File: src/rtl/ks_round_key_sequencer_if.sv
// Bundle between a key source, the round-key sequencer and a round engine.
//
// Handshake semantics (both channels): a transfer happens on a rising clk
// edge where valid and ready are both high. A producer holding valid high
// keeps its payload stable until that transfer. load_valid/load_ready moves
// key_in + mode_in into the sequencer; rk_valid/rk_ready moves rk_out,
// rk_round and rk_last to the round engine. start is a one-cycle request
// and has no ready; the sequencer ignores it when it cannot honour it.
interface ks_round_key_sequencer_if;
    logic [64:1] key_in;
    logic        mode_in;
    logic        load_valid;
    logic        load_ready;
    logic        start;
    logic [48:1] rk_out;
    logic [4:0]  rk_round;
    logic        rk_valid;
    logic        rk_ready;
    logic        rk_last;
    logic        done;
    logic        key_loaded;

    modport master (
        output key_in, mode_in, load_valid, start, rk_ready,
        input  load_ready, rk_out, rk_round, rk_valid, rk_last, done, key_loaded
    );

    modport slave (
        input  key_in, mode_in, load_valid, start, rk_ready,
        output load_ready, rk_out, rk_round, rk_valid, rk_last, done, key_loaded
    );
endinterface

File: src/rtl/ks_round_key_sequencer.sv
// DES round-key sequencer: expands a 64-bit key into its 16 round keys once,
// keeps them in a register bank, and streams them K1..K16 (encrypt) or
// K16..K1 (decrypt) over a valid/ready channel.

// Pure combinational DES key schedule (PC-1, cumulative rotations, PC-2).
// Bit numbering follows DES: bit 1 is the MSB, so DES bit b of the key is
// key_in[65-b] and bit b of a round key lands at round_keys[r][48-b].
module ks_key_schedule (
    input  logic [64:1]       key_in,
    output logic [15:0][47:0] round_keys
);
    localparam int PC1 [56] = '{
        57, 49, 41, 33, 25, 17,  9,
         1, 58, 50, 42, 34, 26, 18,
        10,  2, 59, 51, 43, 35, 27,
        19, 11,  3, 60, 52, 44, 36,
        63, 55, 47, 39, 31, 23, 15,
         7, 62, 54, 46, 38, 30, 22,
        14,  6, 61, 53, 45, 37, 29,
        21, 13,  5, 28, 20, 12,  4
    };

    localparam int PC2 [48] = '{
        14, 17, 11, 24,  1,  5,
         3, 28, 15,  6, 21, 10,
        23, 19, 12,  4, 26,  8,
        16,  7, 27, 20, 13,  2,
        41, 52, 31, 37, 47, 55,
        30, 40, 51, 45, 33, 48,
        44, 49, 39, 56, 34, 53,
        46, 42, 50, 36, 29, 32
    };

    localparam int SHIFTS [16] = '{1, 1, 2, 2, 2, 2, 2, 2, 1, 2, 2, 2, 2, 2, 2, 1};

    // C/D halves after each round; index 0 is the PC-1 output. The MSB of
    // each 28-bit half is DES position 1 of that half.
    logic [27:0] c_s [17];
    logic [27:0] d_s [17];
    logic [55:0] cd0;

    // Parity bits never reach PC-1, and the last rotation returns C/D to
    // their start value, so these are folded away on purpose.
    logic unused_parity_bits;
    logic unused_final_cd;

    assign unused_parity_bits = ^{key_in[57], key_in[49], key_in[41], key_in[33],
                                  key_in[25], key_in[17], key_in[9],  key_in[1]};
    assign unused_final_cd    = ^{c_s[16], d_s[16]};

    for (genvar g = 0; g < 56; g++) begin : g_pc1
        assign cd0[55-g] = key_in[65-PC1[g]];
    end

    assign c_s[0] = cd0[55:28];
    assign d_s[0] = cd0[27:0];

    for (genvar r = 0; r < 16; r++) begin : g_round
        if (SHIFTS[r] == 1) begin : g_rot1
            assign c_s[r+1] = {c_s[r][26:0], c_s[r][27]};
            assign d_s[r+1] = {d_s[r][26:0], d_s[r][27]};
        end else begin : g_rot2
            assign c_s[r+1] = {c_s[r][25:0], c_s[r][27:26]};
            assign d_s[r+1] = {d_s[r][25:0], d_s[r][27:26]};
        end

        for (genvar j = 0; j < 48; j++) begin : g_pc2
            if (PC2[j] <= 28) begin : g_from_c
                assign round_keys[r][47-j] = c_s[r+1][28-PC2[j]];
            end else begin : g_from_d
                assign round_keys[r][47-j] = d_s[r+1][56-PC2[j]];
            end
        end
    end
endmodule

module ks_round_key_sequencer (
    input  logic                    clk,
    input  logic                    rst,
    ks_round_key_sequencer_if.slave bus,
    output logic                    dbg_state
);
    typedef enum logic {
        IDLE   = 1'b0,
        STREAM = 1'b1
    } state_t;

    state_t           state_q, state_d;
    logic [3:0]       ctr_q, ctr_d;
    logic             mode_q, mode_d;
    logic [15:0][47:0] bank_q, bank_d;
    logic             key_loaded_q, key_loaded_d;
    logic             done_q, done_d;

    logic [15:0][47:0] sched_keys;
    logic             load_fire;
    logic             start_fire;
    logic [3:0]       rk_idx;

    ks_key_schedule u_ks (
        .key_in     (bus.key_in),
        .round_keys (sched_keys)
    );

    // Loads are only taken between sequences and never while reset is held.
    assign bus.load_ready = (state_q == IDLE) && !rst;
    assign bus.done       = done_q;
    assign bus.key_loaded = key_loaded_q;
    assign dbg_state      = state_q;

    // A load takes priority over a replay request in the same cycle.
    assign load_fire  = bus.load_valid && bus.load_ready;
    assign start_fire = (state_q == IDLE) && bus.start && key_loaded_q && !bus.load_valid;

    // Next-state: accept a load or replay in IDLE, walk the counter in STREAM.
    always_comb begin
        state_d      = state_q;
        ctr_d        = ctr_q;
        mode_d       = mode_q;
        bank_d       = bank_q;
        key_loaded_d = key_loaded_q;
        done_d       = 1'b0;

        case (state_q)
            IDLE: begin
                if (load_fire) begin
                    bank_d       = sched_keys;
                    mode_d       = bus.mode_in;
                    key_loaded_d = 1'b1;
                    ctr_d        = 4'd0;
                    state_d      = STREAM;
                end else if (start_fire) begin
                    mode_d  = bus.mode_in;
                    ctr_d   = 4'd0;
                    state_d = STREAM;
                end
            end
            STREAM: begin
                if (bus.rk_ready) begin
                    if (ctr_q == 4'd15) begin
                        ctr_d   = 4'd0;
                        done_d  = 1'b1;
                        state_d = IDLE;
                    end else begin
                        ctr_d = ctr_q + 4'd1;
                    end
                end
            end
            default: state_d = IDLE;
        endcase
    end

    // Output decode: outputs depend only on registered state, so a stall
    // (valid without ready) leaves them untouched.
    always_comb begin
        rk_idx       = mode_q ? (4'd15 - ctr_q) : ctr_q;
        bus.rk_valid = 1'b0;
        bus.rk_last  = 1'b0;
        bus.rk_round = 5'd0;
        bus.rk_out   = '0;
        if (state_q == STREAM) begin
            bus.rk_valid = 1'b1;
            bus.rk_last  = (ctr_q == 4'd15);
            bus.rk_round = {1'b0, ctr_q} + 5'd1;
            bus.rk_out   = bank_q[rk_idx];
        end
    end

    // State register with synchronous reset; reset also forgets the key.
    always_ff @(posedge clk) begin
        if (rst) begin
            state_q      <= IDLE;
            ctr_q        <= 4'd0;
            mode_q       <= 1'b0;
            bank_q       <= '0;
            key_loaded_q <= 1'b0;
            done_q       <= 1'b0;
        end else begin
            state_q      <= state_d;
            ctr_q        <= ctr_d;
            mode_q       <= mode_d;
            bank_q       <= bank_d;
            key_loaded_q <= key_loaded_d;
            done_q       <= done_d;
        end
    end
endmodule

File: src/flat_wrapper.sv
// flat-port wrapper written by rule: the top's interface ports become plain ports
module ks_round_key_sequencer_flat 
  (clk, rst, dbg_state, bus_key_in, bus_mode_in, bus_load_valid, bus_start, bus_rk_ready, bus_load_ready, bus_rk_out, bus_rk_round, bus_rk_valid, bus_rk_last, bus_done, bus_key_loaded);
  ks_round_key_sequencer_if bus_i ();
  input  logic clk;
  input  logic rst;
  output logic dbg_state;
  input wire logic [$bits(bus_i.key_in)-1:0] bus_key_in;
  input wire logic [$bits(bus_i.mode_in)-1:0] bus_mode_in;
  input wire logic [$bits(bus_i.load_valid)-1:0] bus_load_valid;
  input wire logic [$bits(bus_i.start)-1:0] bus_start;
  input wire logic [$bits(bus_i.rk_ready)-1:0] bus_rk_ready;
  output wire logic [$bits(bus_i.load_ready)-1:0] bus_load_ready;
  output wire logic [$bits(bus_i.rk_out)-1:0] bus_rk_out;
  output wire logic [$bits(bus_i.rk_round)-1:0] bus_rk_round;
  output wire logic [$bits(bus_i.rk_valid)-1:0] bus_rk_valid;
  output wire logic [$bits(bus_i.rk_last)-1:0] bus_rk_last;
  output wire logic [$bits(bus_i.done)-1:0] bus_done;
  output wire logic [$bits(bus_i.key_loaded)-1:0] bus_key_loaded;
  assign bus_i.key_in = bus_key_in;
  assign bus_i.mode_in = bus_mode_in;
  assign bus_i.load_valid = bus_load_valid;
  assign bus_i.start = bus_start;
  assign bus_i.rk_ready = bus_rk_ready;
  assign bus_load_ready = bus_i.load_ready;
  assign bus_rk_out = bus_i.rk_out;
  assign bus_rk_round = bus_i.rk_round;
  assign bus_rk_valid = bus_i.rk_valid;
  assign bus_rk_last = bus_i.rk_last;
  assign bus_done = bus_i.done;
  assign bus_key_loaded = bus_i.key_loaded;
  ks_round_key_sequencer u_core (.clk(clk), .rst(rst), .bus(bus_i), .dbg_state(dbg_state));
endmodule
File: config.mk
export PLATFORM = ihp-sg13g2
export DESIGN_NAME = ks_round_key_sequencer_flat
export DESIGN_NICKNAME = d
export VERILOG_FILES = /design/src/rtl/ks_round_key_sequencer_if.sv /design/src/rtl/ks_round_key_sequencer.sv /design/src/flat_wrapper.sv
export SDC_FILE = /design/constraint.sdc
export NUM_CORES = 1
export LEC_CHECK = 0
export ABC_CLOCK_PERIOD_IN_PS = 2730
export BUFFER_PORTS_ARGS = -buffer_cell sg13g2_buf_2
export CAP_MARGIN = 0
export CORE_MARGIN = 17
export CORE_UTILIZATION = 60
export CTS_BUF_LIST = sg13g2_buf_8
export DETAILED_ROUTE_END_ITERATION = 7
export PLACE_DENSITY = 0.76
export RECOVER_POWER = 50
export SLEW_MARGIN = 20
export SYNTH_ARGS = -nofsm -noshare
export SYNTH_HDL_FRONTEND = slang
export SYNTH_HIERARCHICAL = 1
export SYNTH_SLANG_ARGS = --single-unit
export TNS_END_PERCENT = 50
File: constraint.sdc
create_clock -name clk -period 2.73 [get_ports clk]
set_clock_uncertainty 0.15 [all_clocks]
set_input_delay 0.1365 -clock clk [delete_from_list [all_inputs] [get_ports clk]]
set_output_delay 0.1365 -clock clk [all_outputs]
set_load 0.02 [all_outputs]
# Word level (Yosys, flattened, before mapping)
# Index checks and enable logic that the tools add are counted.
word_totals:
  regBits: 776
  wordCells: 62
classes:
  addsub: 3
  n_lt_le_gt_ge: 1
  eq_ne: 3
  mux: 20
  bitwise: 2
  reduce_logical: 12
ops:
  columns: ["cell", "count"]
  rows:
  - ["48-bit binary-select mux with 4-bit select", 1]
  - ["48-bit 2-to-1 mux", 2]
  - ["4-bit 2-to-1 mux", 5]
  - ["1-bit 2-to-1 mux", 9]
  - ["4-bit case mux with 2 select lines", 1]
  - ["2-bit AND reduction", 3]
  - ["4-bit by 1-bit adder with 5-bit output, second input constant", 1]
  - ["1-bit logical AND", 5]
  - ["4-bit by 5-bit less-than comparator with 1-bit output, second input constant", 1]
  - ["5-bit 2-to-1 mux", 1]
  - ["4-bit by 1-bit adder with 4-bit output, second input constant", 1]
  - ["4-bit == test, second input constant", 1]
  - ["4-bit subtractor, first input constant", 1]
  - ["3-bit by 1-bit inequality test with 1-bit output, second input constant", 1]
  - ["3-bit OR reduction", 1]
  - ["1-bit logical NOT", 2]
  - ["2-bit inequality test, second input constant", 1]
  - ["1-bit NOT", 2]
  - ["1-bit case mux with 2 select lines", 1]
  - ["2-bit nonzero test", 1]

# Depth between registers and ports, before layout
# Gate-level depths: netlist of the first run.
depth:
  ltp_word: 7
  depth_mapped: 9

# Cells and area by module
# The synthesis of the first run kept the hierarchy.
modules_own_cells:
  columns: ["module", "instances", "cells_per_inst", "area_per_inst_um2", "seq_area_each_um2"]
  rows:
  - ["ks_round_key_sequencer", 1, 5043, 83799.9, 38015.3]
  - ["ks_key_schedule", 1, 768, 5573.8, 0.0]

# Worst setup path before layout of the first run
# OpenSTA, ideal clock, no wires.
synth_path:
  path_type: "reg-to-output"
  startpoint: "register u_core.ctr_q[2]"
  endpoint: "output bus_rk_out[27]"
  arrival_time_ns: 1.106
  required_time_ns: 2.444
  setup_slack_ns: 1.337
  path_stages_with_launch: 10
  path_buffers: 4
  path_cell_list: "dfrbpq_1 -> buf_16 -> xor2_1 -> buf_4 -> buf_16 -> buf_16 -> mux2_1 -> a22oi_1 -> or3_1 -> o21ai_1"
synth_between:
  elab_chain_cells: 5
synth_rtl:
  columns: ["element", "line_no", "source"]
  rows:
  - ["from (decl)", "ks_round_key_sequencer.sv:89", "logic [3:0] ctr_q, ctr_d;"]
  - ["from (signal assigned)", "ks_round_key_sequencer.sv:180", "ctr_q <= ctr_d;"]
  - ["4-bit subtractor", "ks_round_key_sequencer.sv:156", "rk_idx = mode_q ? (4'd15 - ctr_q) : ctr_q;"]
  - ["4-bit 2-to-1 mux *", "ks_round_key_sequencer.sv:156", null]
  - ["48-bit binary-select mux with 4-bit select *", "ks_round_key_sequencer.sv:165", "bus.rk_out = bank_q[rk_idx];"]
  - ["48-bit 2-to-1 mux (implied by the code) *", "ks_round_key_sequencer.sv:165", null]
  - ["48-bit 2-to-1 mux *", "ks_round_key_sequencer.sv:161", "if (state_q == STREAM) begin"]
  - ["to (decl)", "flat_wrapper.sv:14", "output wire logic [$bits(bus_i.rk_out)-1:0] bus_rk_out;"]
# Mark *: on every way between the ends. The rest lies on a longest branch, timed or not. The select of a mux whose other input is x is not followed.

# Worst setup path in the final report of the first run
layout_path:
  startpoint: "register u_core.ctr_q[3]"
  endpoint: "output bus_rk_out[12]"
# The elaborated chain is that of the path after synthesis.

==> key figures, run 1 <==
Floorplanning
  – Io pins: 129
  – Core Area: 147000 µm²
  – Initial core utilization: 0.607
  – Die W: 420 µm
  – Die H: 420 µm
  – Die area: 176000 µm²
  – FP Rows: 101
  – N_taps: 0

Power
  – Maximum VDD drop: 18300 µV
  – Leakage power: 3770 nW
  – Switching share of power: 0.193
  – Tot Pwr: 26.1 mW
  – Total internal power: 21.1 mW
  – Sequential Power Share: 0.644
  – Clk pwr share: 0.247
  – Cell area power density: 278 nW/µm²
  – Combinational Power Share: 0.110
  – Net switching power: 5.04 mW

Routing
  – Routed vias/inst: 6.16
  – Remaining routing DRC violations: 0
  – Final wirelength: roughly 200000 µm
  – Via count: 39.9k
  – Drt first pass iters: 5
  – Avg WL per Cell: between 30 and 40 µm
  – DRT antenna net count: 0
  – 1st-iter DRT viols: 2949

Global route
  – GRT Residual Overflow: 0
  – Largest net degree at the start of global routing: 17
  – Initial antenna violation count: 0
  – Vias in the first global route: between 30k and 40k
  – Busiest grt layer: Metal2
  – GR Metal3 Demand/Resource: 0.212
  – Total track usage: 0.140
  – Metal4 Track Usage GR: 0.00540
  – First-pass GRT wire length: 289000 µm
  – Metal2 usage: 0.357

CTS
  – Clock buffer depth: 3
  – CTS sink count: ~780
  – CTS Buf Count: 114
  – CTS clk-pin slew, worst paths: ~0.03 ns
  – TritonCTS clock tree: done
  – Root Driver: buf_8
  – Clock Latency Late Sink: around 0.41 ns
  – Htree depth: 4

Logic synthesis
  – Synth Register Bits: approximately 780
  – Part of the Yosys area used for sequential elements: 0.425
  – Synth Instances: 5811
  – Yosys cell types: 35
  – Synthesized area per cell: 15.4 µm²
  – Mapped Area: 89400 µm²
  – Ys Warns: 5

Setup path
  – CP Data Arrival Time: 2.26 ns
  – Reg-to-reg setup timing slack: 0.54 ns
  – Crit path launch type: flop
  – RR Startpoint: u_core/dbg_state$_SDFF_PP0_
  – Critical path's top delay family: buffers and inverters
  – Most used cell, CP: buf_1
  – R2R depth: 9
  – Slowest cell on crit path: nand2b_1
  – Critical R2R Capture: u_core/bank_q[401]$_SDFFE_PP0P_
  – Worst path max stage delay: 0.36 ns
  – Worst-path maximum fanout: 8
  – Bufs and invs on worst path: 5
  – Critical setup path kind: flop to output port
  – CP endpoint kind: output port
  – WP data required: about 2.4 ns
  – Worst-path cell chain: buf_1 > nand2b_1 > buf_4 > buf_8 > buf_1 > a21o_1 > a22oi_1 > or3_1 > o21ai_1 > buf_2

Hold path
  – Hold path endpoint: u_core/bank_q[756]$_SDFFE_PP0P_
  – Worst Hold Class: primary input to flop
  – Hold depth: 4
  – Worst hold start: bus_key_in[14]

Timing
  – Final period util: 0.934
  – Setup TNS Final: 0 ns
  – Final Hold Fails: 0
  – Max-fanout violation count: 1
  – Final setup viols: 0
  – Max Fclk: ~0.39 GHz
  – Final slew viol count: 0
  – Relative slew slack: 0.821
  – RSZ-0062 raised after global routing: false
  – Tmin final: approximately 2.6 ns
  – Slew of the pin with the lowest slew margin: 0.449 ns

Cells and area
  – Final Core Density: 0.639
  – Fin cells: 6489
  – Layout area overhead: 5.28%
  – Share of layout cells above drive strength 1: 0.0558
  – Register area: 38000 µm²
  – Cell area after layout: 94100 µm²
  – Most frequent cells in the layout: 959 x nand2_1, 863 x o21ai_1, 778 x nand2b_1
  – Fillers: approximately 7.6k
  – Ant diodes: 0
  – Multi-input logic area: between 30000 and 40000 µm²
  – Leading cell type in the layout, fill and taps excluded: nand2_1
  – Final layout net count: 6546

Placement
  – Placer Congestion: 0.476
  – DP Wirelength: 149000 µm
  – IO buf count: 120
  – DP Area: 90000 µm²
  – Placed Cells incl. Taps: 6287

Outcome
  – Outcome: finished with violations
  – Violated checks: fanout limit

Run
  – Max_cap viols: 0
[sequential cells by signal (all words and copies together), names as in the netlist]
register	count
u_core/ctr_q	4
u_core/bus.done	1
u_core/bank_q	768
u_core/mode_q	1
u_core/dbg_state	1
u_core/bus.key_loaded	1
[power groups by stage]
stage / clock network [mW] / registers (mW) / logic, mW
after CTS: 6.42 / 16.8 / 2.83
after global placement: 0 / 16.9 / 2.69
final: 6.44 / 16.8 / 2.87
after global routing: 6.84 / 16.9 / 3.13
after detailed placement: 0 / 17.0 / 2.75
after floorplan: 0 / 16.8 / 2.30
[cells in the mapped netlist]
| cell | number | area [µm²] |
|---|---|---|
| nand2_1 | 960 | 6970 |
| buf_1 | 876 | 6360 |
| o21ai_1 | 863 | 7830 |
| nand2b_1 | 778 | 7060 |
| dfrbpq_1 | 776 | 38000 |
| mux2_1 | 523 | 9490 |
| a21oi_1 | 192 | 1740 |
| a21o_1 | 185 | 2350 |
| a22oi_1 | 144 | 1560 |
| buf_8 | 135 | 3180 |
| buf_4 | 125 | 1810 |
| buf_2 | 97 | 880 |
| nor2_1 | 54 | 392 |
| or3_1 | 47 | 597 |
| buf_16 | 11 | 499 |
| nor2b_1 | 7 | 63.5 |
| and2_1 | 5 | 45.4 |
| mux4_1 | 5 | 191 |
| xnor2_1 | 4 | 58.1 |
| a221oi_1 | 3 | 43.5 |
| nor2_2 | 3 | 32.7 |
| nor3_1 | 3 | 27.2 |
| xor2_1 | 3 | 43.5 |
| a21oi_2 | 1 | 14.5 |
| and3_1 | 1 | 12.7 |
| and4_1 | 1 | 14.5 |
| inv_1 | 1 | 5.44 |
| inv_2 | 1 | 7.26 |
| inv_8 | 1 | 18.1 |
| nand2_2 | 1 | 10.9 |
| nand3_1 | 1 | 9.07 |
| nand3b_1 | 1 | 12.7 |
| nand4_1 | 1 | 10.9 |
| or2_1 | 1 | 9.07 |
| tiehi | 1 | 7.26 |
[metrics by stage]
step	hold slack [ns]	setup slack (ns)
floorplan	0.0923	1.34
global placement	0.137	0.394
detailed placement	0.141	0.407
CTS	0.0787	0.00905
global route	0.0759	0.00151
finish	0.150	0.180
[final cells by class]
type / instances / area share
clock buffers: 129 / 0.0323
tie cells: 776 / 0.0599
multi-input cells: 3787 / 0.410
repair buffers: 1018 / 0.0932
flip-flops and latches: 776 / 0.404
inverters: 3 / 0.000328
[how the worst max path moves through the flow]
stage / from / depth (start not counted) / to
final: u_core/ctr_q[3]$_SDFFE_PP0P_ / 10 / bus_rk_out[12]
after floorplan: u_core/ctr_q[2]$_SDFFE_PP0P_ / 9 / bus_rk_out[27]
after detailed placement: u_core/ctr_q[3]$_SDFFE_PP0P_ / 8 / bus_rk_out[20]
after global placement: u_core/ctr_q[3]$_SDFFE_PP0P_ / 8 / bus_rk_out[20]
after global routing: u_core/mode_q$_SDFFE_PP0P_ / 9 / bus_rk_out[17]
after CTS: u_core/ctr_q[2]$_SDFFE_PP0P_ / 11 / bus_rk_out[16]
[routing by layer]
metal   part of all wire  routed length, µm  vias up
Metal3              0.42              82900     1671
Metal5           0.00099                194        -
Metal2              0.51              99600    18400
Metal4             0.069              13500       31
Metal1                 -                  -    19847
[worst register-to-register path: stages, from the launching register on]
cell and delay [ns]:
dfrbpq_1 0.23, nor2_1 0.11, and2_1 0.27, buf_1 0.31, buf_1 0.27, buf_1 0.23, buf_1 0.20, buf_1 0.16
nand2_1 0.08, o21ai_1 0.06
[cell families after synthesis]
group           synth area share
xor+xnor                 0.00114
simple gates               0.171
compound gates             0.152
flops                      0.425
other cells            0.0000812
mux                        0.108
buf+inv                    0.143
[what timing repair did]
action                                 CTS  global route
gates resized for setup                  4            28
endpoints found under the hold margin  362             0
hold buffers                            65             0
setup endpoints to repair               23            43
setup buffers                            2             6
pin swaps                                1             2
Power figures use the tool's default switching activity.
==> run 2: changes to the inputs <==
ABC_AREA = 1   (was not set)
CORE_UTILIZATION = 40   (was 60)
PLACE_DENSITY = not set   (was 0.76)
==> run 2 against run 1 <==
Against the previous run: the run still ends with fanout limit unresolved; sequential power is essentially flat; cell area shrank 5.8%; power grew 8.9%; cell count grew 0.99%; synthesized area shrank 5.9%; global-route usage shrank 4.1 points; sequential cell count is the same; sequential share of layout area grew 2.5 points; synthesized cell count grew 1.3%; critical endpoint is now bus_rk_out[14]; highest routed layer unchanged.
==> key figures, run 2 <==
Logic synthesis
  – Yosys cell types: 24 (-31%)
  – Synth Instances: 5884 (+1.3%)
  – Synth top area cells: dfrbpq_1 45%, nand3_1 15%, o21ai_1 8.3%, buf_1 7.0%, inv_1 5.0%
  – Ys Warns: 5 (unchanged)
  – Synth top area share: 0.452 (+0.0266)
  – Count leader, synth: nand3_1
  – Mapped Area: 84100 µm² (-5.9%)
  – Leading area contributor after synthesis: dfrbpq_1
  – Part of the Yosys area used for sequential elements: 0.452 (+0.0266)
  – Top_reg_cell synth: dfrbpq_1
  – Synth top cells by count: 1393 x nand3_1, 815 x buf_1, 776 x dfrbpq_1, 776 x inv_1, 774 x o21ai_1
  – Synth Register Bits: 776 (unchanged)
  – Synthesized area per cell: 14.3 µm² (-7.1%)

Routing
  – Routed vias/inst: 5.89 (-4.3%)
  – Via count: 38.6k (-3.3%)
  – Routed Metal4 length: 9660 µm (-28%)
  – Drt first pass iters: 5 (unchanged)
  – Metal3 wire len: 80600 µm (-2.7%)
  – DRT antenna net count: 0 (unchanged)
  – Final wirelength: 189000 µm (-3.5%)
  – Highest Signal Layer: Metal5
  – Metal2 WL: 98800 µm (-0.78%)
  – Remaining routing DRC violations: 0 (unchanged)
  – 1st-iter DRT viols: 2430 (-18%)
  – Avg WL per Cell: 28.9 µm (-4.4%)

Setup path
  – WP data required: 2.44 ns (about the same)
  – Crit path launch type: flop
  – Worst path max stage delay: 0.33 ns (-0.03 ns)
  – Critical Path End: bus_rk_out[14]
  – R2R depth: 9 (unchanged)
  – Most used cell, CP: nand3_1
  – RR Startpoint: u_core/dbg_state$_SDFF_PP0_
  – CP Data Arrival Time: 2.26 ns (about the same)
  – Critical setup path kind: flop to output port
  – Worst-path cell chain: inv_2 > nand2_2 > buf_2 > buf_2 > buf_1 > nand3_1 > nand3_1 > nand3_1 > nand3_1 > a21oi_2 > buf_2
  – Worst-path maximum fanout: 8 (unchanged)
  – Reg-to-reg setup timing slack: 0.59 ns (+0.05 ns)
  – Slowest cell on crit path: nand3_1
  – CP endpoint kind: output port
  – Worst Setup SP: u_core/ctr_q[2]$_SDFFE_PP0P_
  – Critical R2R Capture: u_core/mode_q$_SDFFE_PP0P_

Global route
  – Vias in the first global route: 38.2k (-0.076%)
  – Total track usage: 0.0985 (-0.0415)
  – GRT Residual Overflow: 0 (unchanged)
  – Initial antenna violation count: 0 (unchanged)
  – First-pass GRT wire length: 281000 µm (-2.9%)
  – Largest net degree at the start of global routing: 17 (unchanged)

Floorplanning
  – Die W: 493 µm (+17%)
  – Initial core utilization: 0.405 (-0.202)
  – FP Rows: 120 (+19%)
  – Core Area: 208000 µm² (+41%)
  – N_taps: 0 (unchanged)
  – Io pins: 129 (unchanged)
  – Die H: 493 µm (+17%)
  – Die area: 243000 µm² (+38%)

Outcome
  – Violated checks: fanout limit
  – Outcome: finished with violations

Timing
  – Final setup viols: 0 (unchanged)
  – Slew of the pin with the lowest slew margin: 0.409 ns (-0.0401 ns)
  – Final slew viol count: 0 (unchanged)
  – Max Fclk: 0.393 GHz (+0.21%)
  – Final period util: 0.932 (-0.00195)
  – Tmin final: 2.54 ns (-0.00532 ns)
  – Hold slack: 0.130 ns (-0.0204 ns)
  – Setup TNS Final: 0 ns (unchanged)
  – Final Hold Fails: 0 (unchanged)
  – Relative slew slack: 0.837 (+0.0160)
  – Max-fanout violation count: 1 (unchanged)

Power
  – Switching share of power: 0.236 (+0.0428)
  – Clk pwr share: 0.227 (-0.020)
  – Total internal power: 21.7 mW (+3.1%)
  – Cell area power density: 321 nW/µm² (+16%)
  – Combinational Power Share: 0.185 (+0.075)
  – Net switching power: 6.71 mW (+33%)
  – Sequential Power Share: 0.588 (-0.056)
  – Leakage power: 7800 nW (+110%)
  – Maximum VDD drop: 7160 µV (-61%)

Placement
  – DP Wirelength: 146000 µm (-1.5%)
  – IO buf count: 120 (unchanged)
  – Placed Cells incl. Taps: 6350 (+1.0%)
  – Placer Congestion: 0.492 (+3.4%)
  – DP Area: 84500 µm² (-6.1%)

Cells and area
  – Fillers: 13.0k (+71%)
  – Leading cell type in the layout, fill and taps excluded: nand3_1
  – Layout area overhead: 5.33% (about the same)
  – Multi-input logic area: 28800 µm² (-25%)
  – Largest register FFs: 768 (unchanged)
  – Most frequent cells in the layout: 1393 x nand3_1, 781 x inv_1, 776 x tiehi
  – Top Registers: u_core/bank_q x768, u_core/ctr_q x4
  – Cell area after layout: 88600 µm² (-5.8%)
  – Fin cells: 6553 (+0.99%)
  – Final layout net count: 6605 (+0.90%)
  – Ant diodes: 0 (unchanged)
  – Register area: 38000 µm² (unchanged)
  – Final Core Density: 0.427 (-0.213)
  – Share of layout cells above drive strength 1: 0.0653 (+0.00953)
  – Largest Register: u_core/bank_q

CTS
  – Htree depth: 4 (unchanged)
  – Clock buffer depth: 3 (unchanged)
  – CTS sink count: 776 (unchanged)
  – CTS Buf Count: 115 (+0.88%)
  – Clock Latency Late Sink: 0.41 ns (about the same)
  – CTS clk-pin slew, worst paths: 0.04 ns (about the same)
  – Root Driver: buf_8
  – TritonCTS clock tree: done

Run
  – Max_cap viols: 0 (unchanged)

Hold path
  – Worst Hold Class: primary input to flop
[run 2: changes by cell type after synthesis, moves of 60 or more]
| cell | change |
|---|---|
| buf_1 | -61 |
| buf_4 | +94 |
| o21ai_1 | -89 |
| a21oi_1 | +60 |
| nand3b_1 | +191 |
| nand3_1 | +1392 |
| a22oi_1 | -144 |
| buf_8 | -81 |
| inv_1 | +775 |
| mux2_1 | -523 |
| nand2b_1 | -481 |
| nand2_1 | -907 |
| a21o_1 | -185 |
[run 2: logic make-up after synthesis]
logic type,Yosys count,synth area share
AOI/OAI and AO/OA,1071,0.118
xor gates and xnor gates,3,0.000518
buffers and inverters,2044,0.205
DFF,776,0.452
other,1,0.0000863
and+or+nand+nor,1989,0.224
[run 2: power groups by stage]
stage	Sequential [mW]	Clock, mW	Combinational [mW]
6_report	16.7	6.47	5.27
4_1_cts	16.7	6.52	5.23
2_1_floorplan	16.8	0	4.08
3_3_place_gp	16.9	0	5.08
3_5_place_dp	16.9	0	5.13
5_1_grt	16.8	6.94	5.83
[run 2: critical path, delay by kind of cell, from the launching register on]
family | cells | cell delay (ns)
flops | 1 | 0.20
simple gates | 5 | 0.75
buf+inv | 5 | 0.72
compound gates | 1 | 0.16
[run 2: what timing repair did]
action | CTS | global route
cloned | 0 | 0
setup buffers | 2 | 3
endpoints found under the setup margin | 2 | 37
resized for setup | 1 | 7
hold buffers | 63 | 0
hold endpoints to repair | 380 | 0
pin swaps | 2 | 4
[run 2: layout make-up]
class | instances | share of cell area
clock inverter | 6 | 0.000410
timing repair buffer | 1021 | 0.0987
inverter | 782 | 0.0482
clock buffer | 129 | 0.0343
tie | 776 | 0.0636
multi-input combinational | 3063 | 0.326
sequential | 776 | 0.429
[run 2: per-layer routing]
metal / up-vias / global-route usage
Metal2: 17667 / 0.245
Metal3: 1187 / 0.153
Metal5: - / 0.000278
Metal4: 17 / 0.00492
Metal1: 19744 / -
[run 2: how the worst min path moves through the flow]
| stage | from | endpoint | slack, ns | depth (start not counted) |
|---|---|---|---|---|
| after floorplan | bus_rk_ready | u_core/bus.done$_SDFF_PP0_ | 0.09 | 1 |
| after global placement | u_core/bank_q[236]$_SDFFE_PP0P_ | u_core/bank_q[236]$_SDFFE_PP0P_ | 0.13 | 2 |
| after detailed placement | u_core/bank_q[509]$_SDFFE_PP0P_ | u_core/bank_q[509]$_SDFFE_PP0P_ | 0.13 | 2 |
| after CTS | bus_start | u_core/ctr_q[2]$_SDFFE_PP0P_ | 0.001 | 7 |
| after global routing | bus_key_in[14] | u_core/bank_q[176]$_SDFFE_PP0P_ | 0.06 | 4 |
| final | bus_start | u_core/ctr_q[2]$_SDFFE_PP0P_ | 0.13 | 7 |
[run 2: metrics by stage]
stage,setup slack (ns),power (mW)
2_1_floorplan,1.27,20.9
3_3_place_gp,0.493,21.9
3_5_place_dp,0.447,22.0
4_1_cts,0.0241,28.5
5_1_grt,-0.00150,29.5
6_report,0.185,28.5
==> run 3: changes to the inputs <==
ABC_AREA = not set   (was 1)
==> run 3 against run 2 <==
Against the previous run: the flow still finishes with violations (fanout limit); setup slack better by 0.038 ns; die area up 5.8%; clock-buffer cell count up 1; sequential power about the same; via count up 1.0%; first-iteration DRC count up 8.0%; non-clock buffer count down 38; clock power up 1%; critical endpoint is now bus_rk_out[3].
==> key figures, run 3 (synthesized netlist as in run 1, its figures left out) <==
Floorplanning
  – Core Area: 221000 µm² (+6.6%)
  – FP Rows: 124 (+3.3%)
  – Die W: 507 µm (+2.9%)
  – Initial core utilization: 0.404 (-0.00123)
  – Die area: 257000 µm² (+5.8%)
  – Die H: 507 µm (+2.9%)
  – Io pins: 129 (unchanged)
  – N_taps: 0 (unchanged)

Timing
  – Final setup viols: 0 (unchanged)
  – Final Hold Fails: 0 (unchanged)
  – Max-fanout violation count: 1 (unchanged)
  – Final slew viol count: 0 (unchanged)
  – Max Fclk: 0.399 GHz (+1.5%)
  – Tmin final: 2.51 ns (-0.0377 ns)
  – Final period util: 0.918 (-0.0138)
  – Slew of the pin with the lowest slew margin: 0.512 ns (+0.103 ns)
  – RSZ-0062 raised after global routing: true
  – Relative slew slack: 0.796 (-0.0412)

Cells and area
  – Most frequent cells in the layout: 960 x nand2_1, 863 x o21ai_1, 777 x nand2b_1
  – Largest Register: u_core/bank_q
  – Top Registers: u_core/bank_q x768, u_core/ctr_q x4
  – Leading cell type in the layout, fill and taps excluded: nand2_1
  – Layout area overhead: 5.00%
  – Share of layout cells above drive strength 1: 0.0554 (-0.00987)
  – Fin cells: 6457 (-1.5%)
  – Ant diodes: 0 (unchanged)
  – Largest register FFs: 768 (unchanged)
  – Final layout net count: 6512 (-1.4%)

Setup path
  – WP data required: 2.44 ns (about the same)
  – CP Data Arrival Time: 2.22 ns (-0.04 ns)
  – Worst-path maximum fanout: 8 (unchanged)
  – CP endpoint kind: output port
  – Crit path launch type: flop
  – Critical setup path kind: flop to output port

Global route
  – GRT Residual Overflow: 0 (unchanged)
  – First-pass GRT wire length: 296000 µm (+5.3%)
  – Vias in the first global route: 38.8k (+1.6%)
  – Initial antenna violation count: 0 (unchanged)
  – Largest net degree at the start of global routing: 17 (unchanged)
  – Total track usage: 0.0989 (+0.000364)

Power
  – Tot Pwr: 26.2 mW (-7.9%)
  – Sequential Power Share: 0.641 (+0.053)
  – Clk pwr share: 0.250 (+0.023)
  – Maximum VDD drop: 19600 µV (+170%)
  – Switching share of power: 0.195 (-0.0406)
  – Combinational Power Share: 0.109 (-0.076)
  – Cell area power density: 279 nW/µm² (-13%)
  – Total internal power: 21.1 mW (-3.0%)
  – Net switching power: 5.12 mW (-24%)
  – Leakage power: 8400 nW (+7.7%)

CTS
  – TritonCTS clock tree: done
  – Clock Latency Late Sink: 0.42 ns (about the same)
  – Root Driver: buf_8
  – Htree depth: 4 (unchanged)
  – Clock buffer depth: 3 (unchanged)
  – CTS clk-pin slew, worst paths: 0.03 ns (about the same)
  – CTS Buf Count: 115 (unchanged)
  – CTS sink count: 776 (unchanged)

Routing
  – Avg WL per Cell: 31.3 µm (+8.4%)
  – Via count: 39.0k (+1.0%)
  – 1st-iter DRT viols: 2624 (+8.0%)
  – DRT antenna net count: 0 (unchanged)
  – Drt first pass iters: 5 (unchanged)
  – Final wirelength: 202000 µm (+6.8%)
  – Remaining routing DRC violations: 0 (unchanged)
  – Routed vias/inst: 6.04 (+2.5%)

Placement
  – DP Wirelength: 154000 µm (+5.4%)
  – IO buf count: 120 (unchanged)
  – Placed Cells incl. Taps: 6261 (-1.4%)
  – Placer Congestion: 0.477 (-3.2%)

Outcome
  – Violated checks: fanout limit
  – Outcome: finished with violations

Run
  – Max_cap viols: 0 (unchanged)

Hold path
  – Worst Hold Class: primary input to flop
[run 3: changes by cell type in the layout (fill, tap and decap cells not counted), moves of 89 or more]
cell,delta
a21o_1,+185
a22oi_1,+144
inv_1,-779
mux2_1,+523
nand2_1,+906
nand2b_1,+480
nand3_1,-1392
nand3b_1,-191
o21ai_1,+89
[run 3: power by group through the flow]
stage / logic (mW) / clock network [mW] / registers, mW
finish: 2.85 / 6.56 / 16.8
global route: 3.14 / 6.98 / 16.9
CTS: 2.83 / 6.57 / 16.8
detailed placement: 2.75 / 0 / 17.0
global placement: 2.71 / 0 / 16.9
floorplan: 2.30 / 0 / 16.8
[run 3: final timing paths]
kind | cells after the start | slack [ns] | end | startpoint
max reg2reg | 9 | 0.39 | u_core/bank_q[122]$_SDFFE_PP0P_ | u_core/dbg_state$_SDFF_PP0_
max | 9 | 0.22 | bus_rk_out[3] | u_core/ctr_q[0]$_SDFFE_PP0P_
min | 6 | 0.1 | u_core/ctr_q[3]$_SDFFE_PP0P_ | bus_start
min reg2reg | 2 | 0.15 | u_core/bank_q[691]$_SDFFE_PP0P_ | u_core/bank_q[691]$_SDFFE_PP0P_
[run 3: routing by layer]
| layer | track usage | vias up | wire (µm) |
|---|---|---|---|
| Metal2 | 0.242 | 18141 | 104000 |
| Metal3 | 0.160 | 1083 | 89600 |
| Metal5 | 0 | - | 153 |
| Metal1 | - | 19777 | - |
| Metal4 | 0.00166 | 10 | 8460 |
[run 3: cell type report]
cell class | instances | area, µm²
multi-input cells | 3787 | 38600
repair buffers | 983 | 8480
clock inverters | 2 | 16.3
fillers | 13555 | 128000
flip-flops and latches | 776 | 38000
tie cells | 776 | 5630
inverters | 3 | 30.8
clock buffers | 130 | 3070
[run 3: critical path, cell delays in order, from the launching register on]
cell      delay, ns
dfrbpq_1       0.34
buf_2          0.23
buf_2          0.19
buf_2          0.18
buf_1          0.17
a21o_1         0.14
a22oi_1        0.10
or3_1          0.19
o21ai_1        0.10
buf_2          0.16
[run 3: per-stage QoR]
stage | setup TNS (ns) | hold slack [ns] | util | area, µm² | setup WS, ns
CTS | 0 | 0.0263 | 0.424 | 93900 | 0.00536
global placement | 0 | 0.136 | 0.406 | 89800 | 0.412
floorplan | 0 | 0.0923 | - | 95000 | 1.34
detailed placement | 0 | 0.140 | 0.406 | 89800 | 0.416
global route | -0.00141 | 0.0641 | 0.424 | 93800 | -0.00141
finish | 0 | 0.0970 | 0.424 | 93800 | 0.223
[run 3: repair_timing]
item / 4_1_cts / 5_1_grt
pin swaps: 0 / 3
hold endpoints to repair: 364 / 0
endpoints found under the setup margin: 13 / 43
gates resized for setup: 3 / 26
setup buffers: 0 / 0
hold buffers: 64 / 0
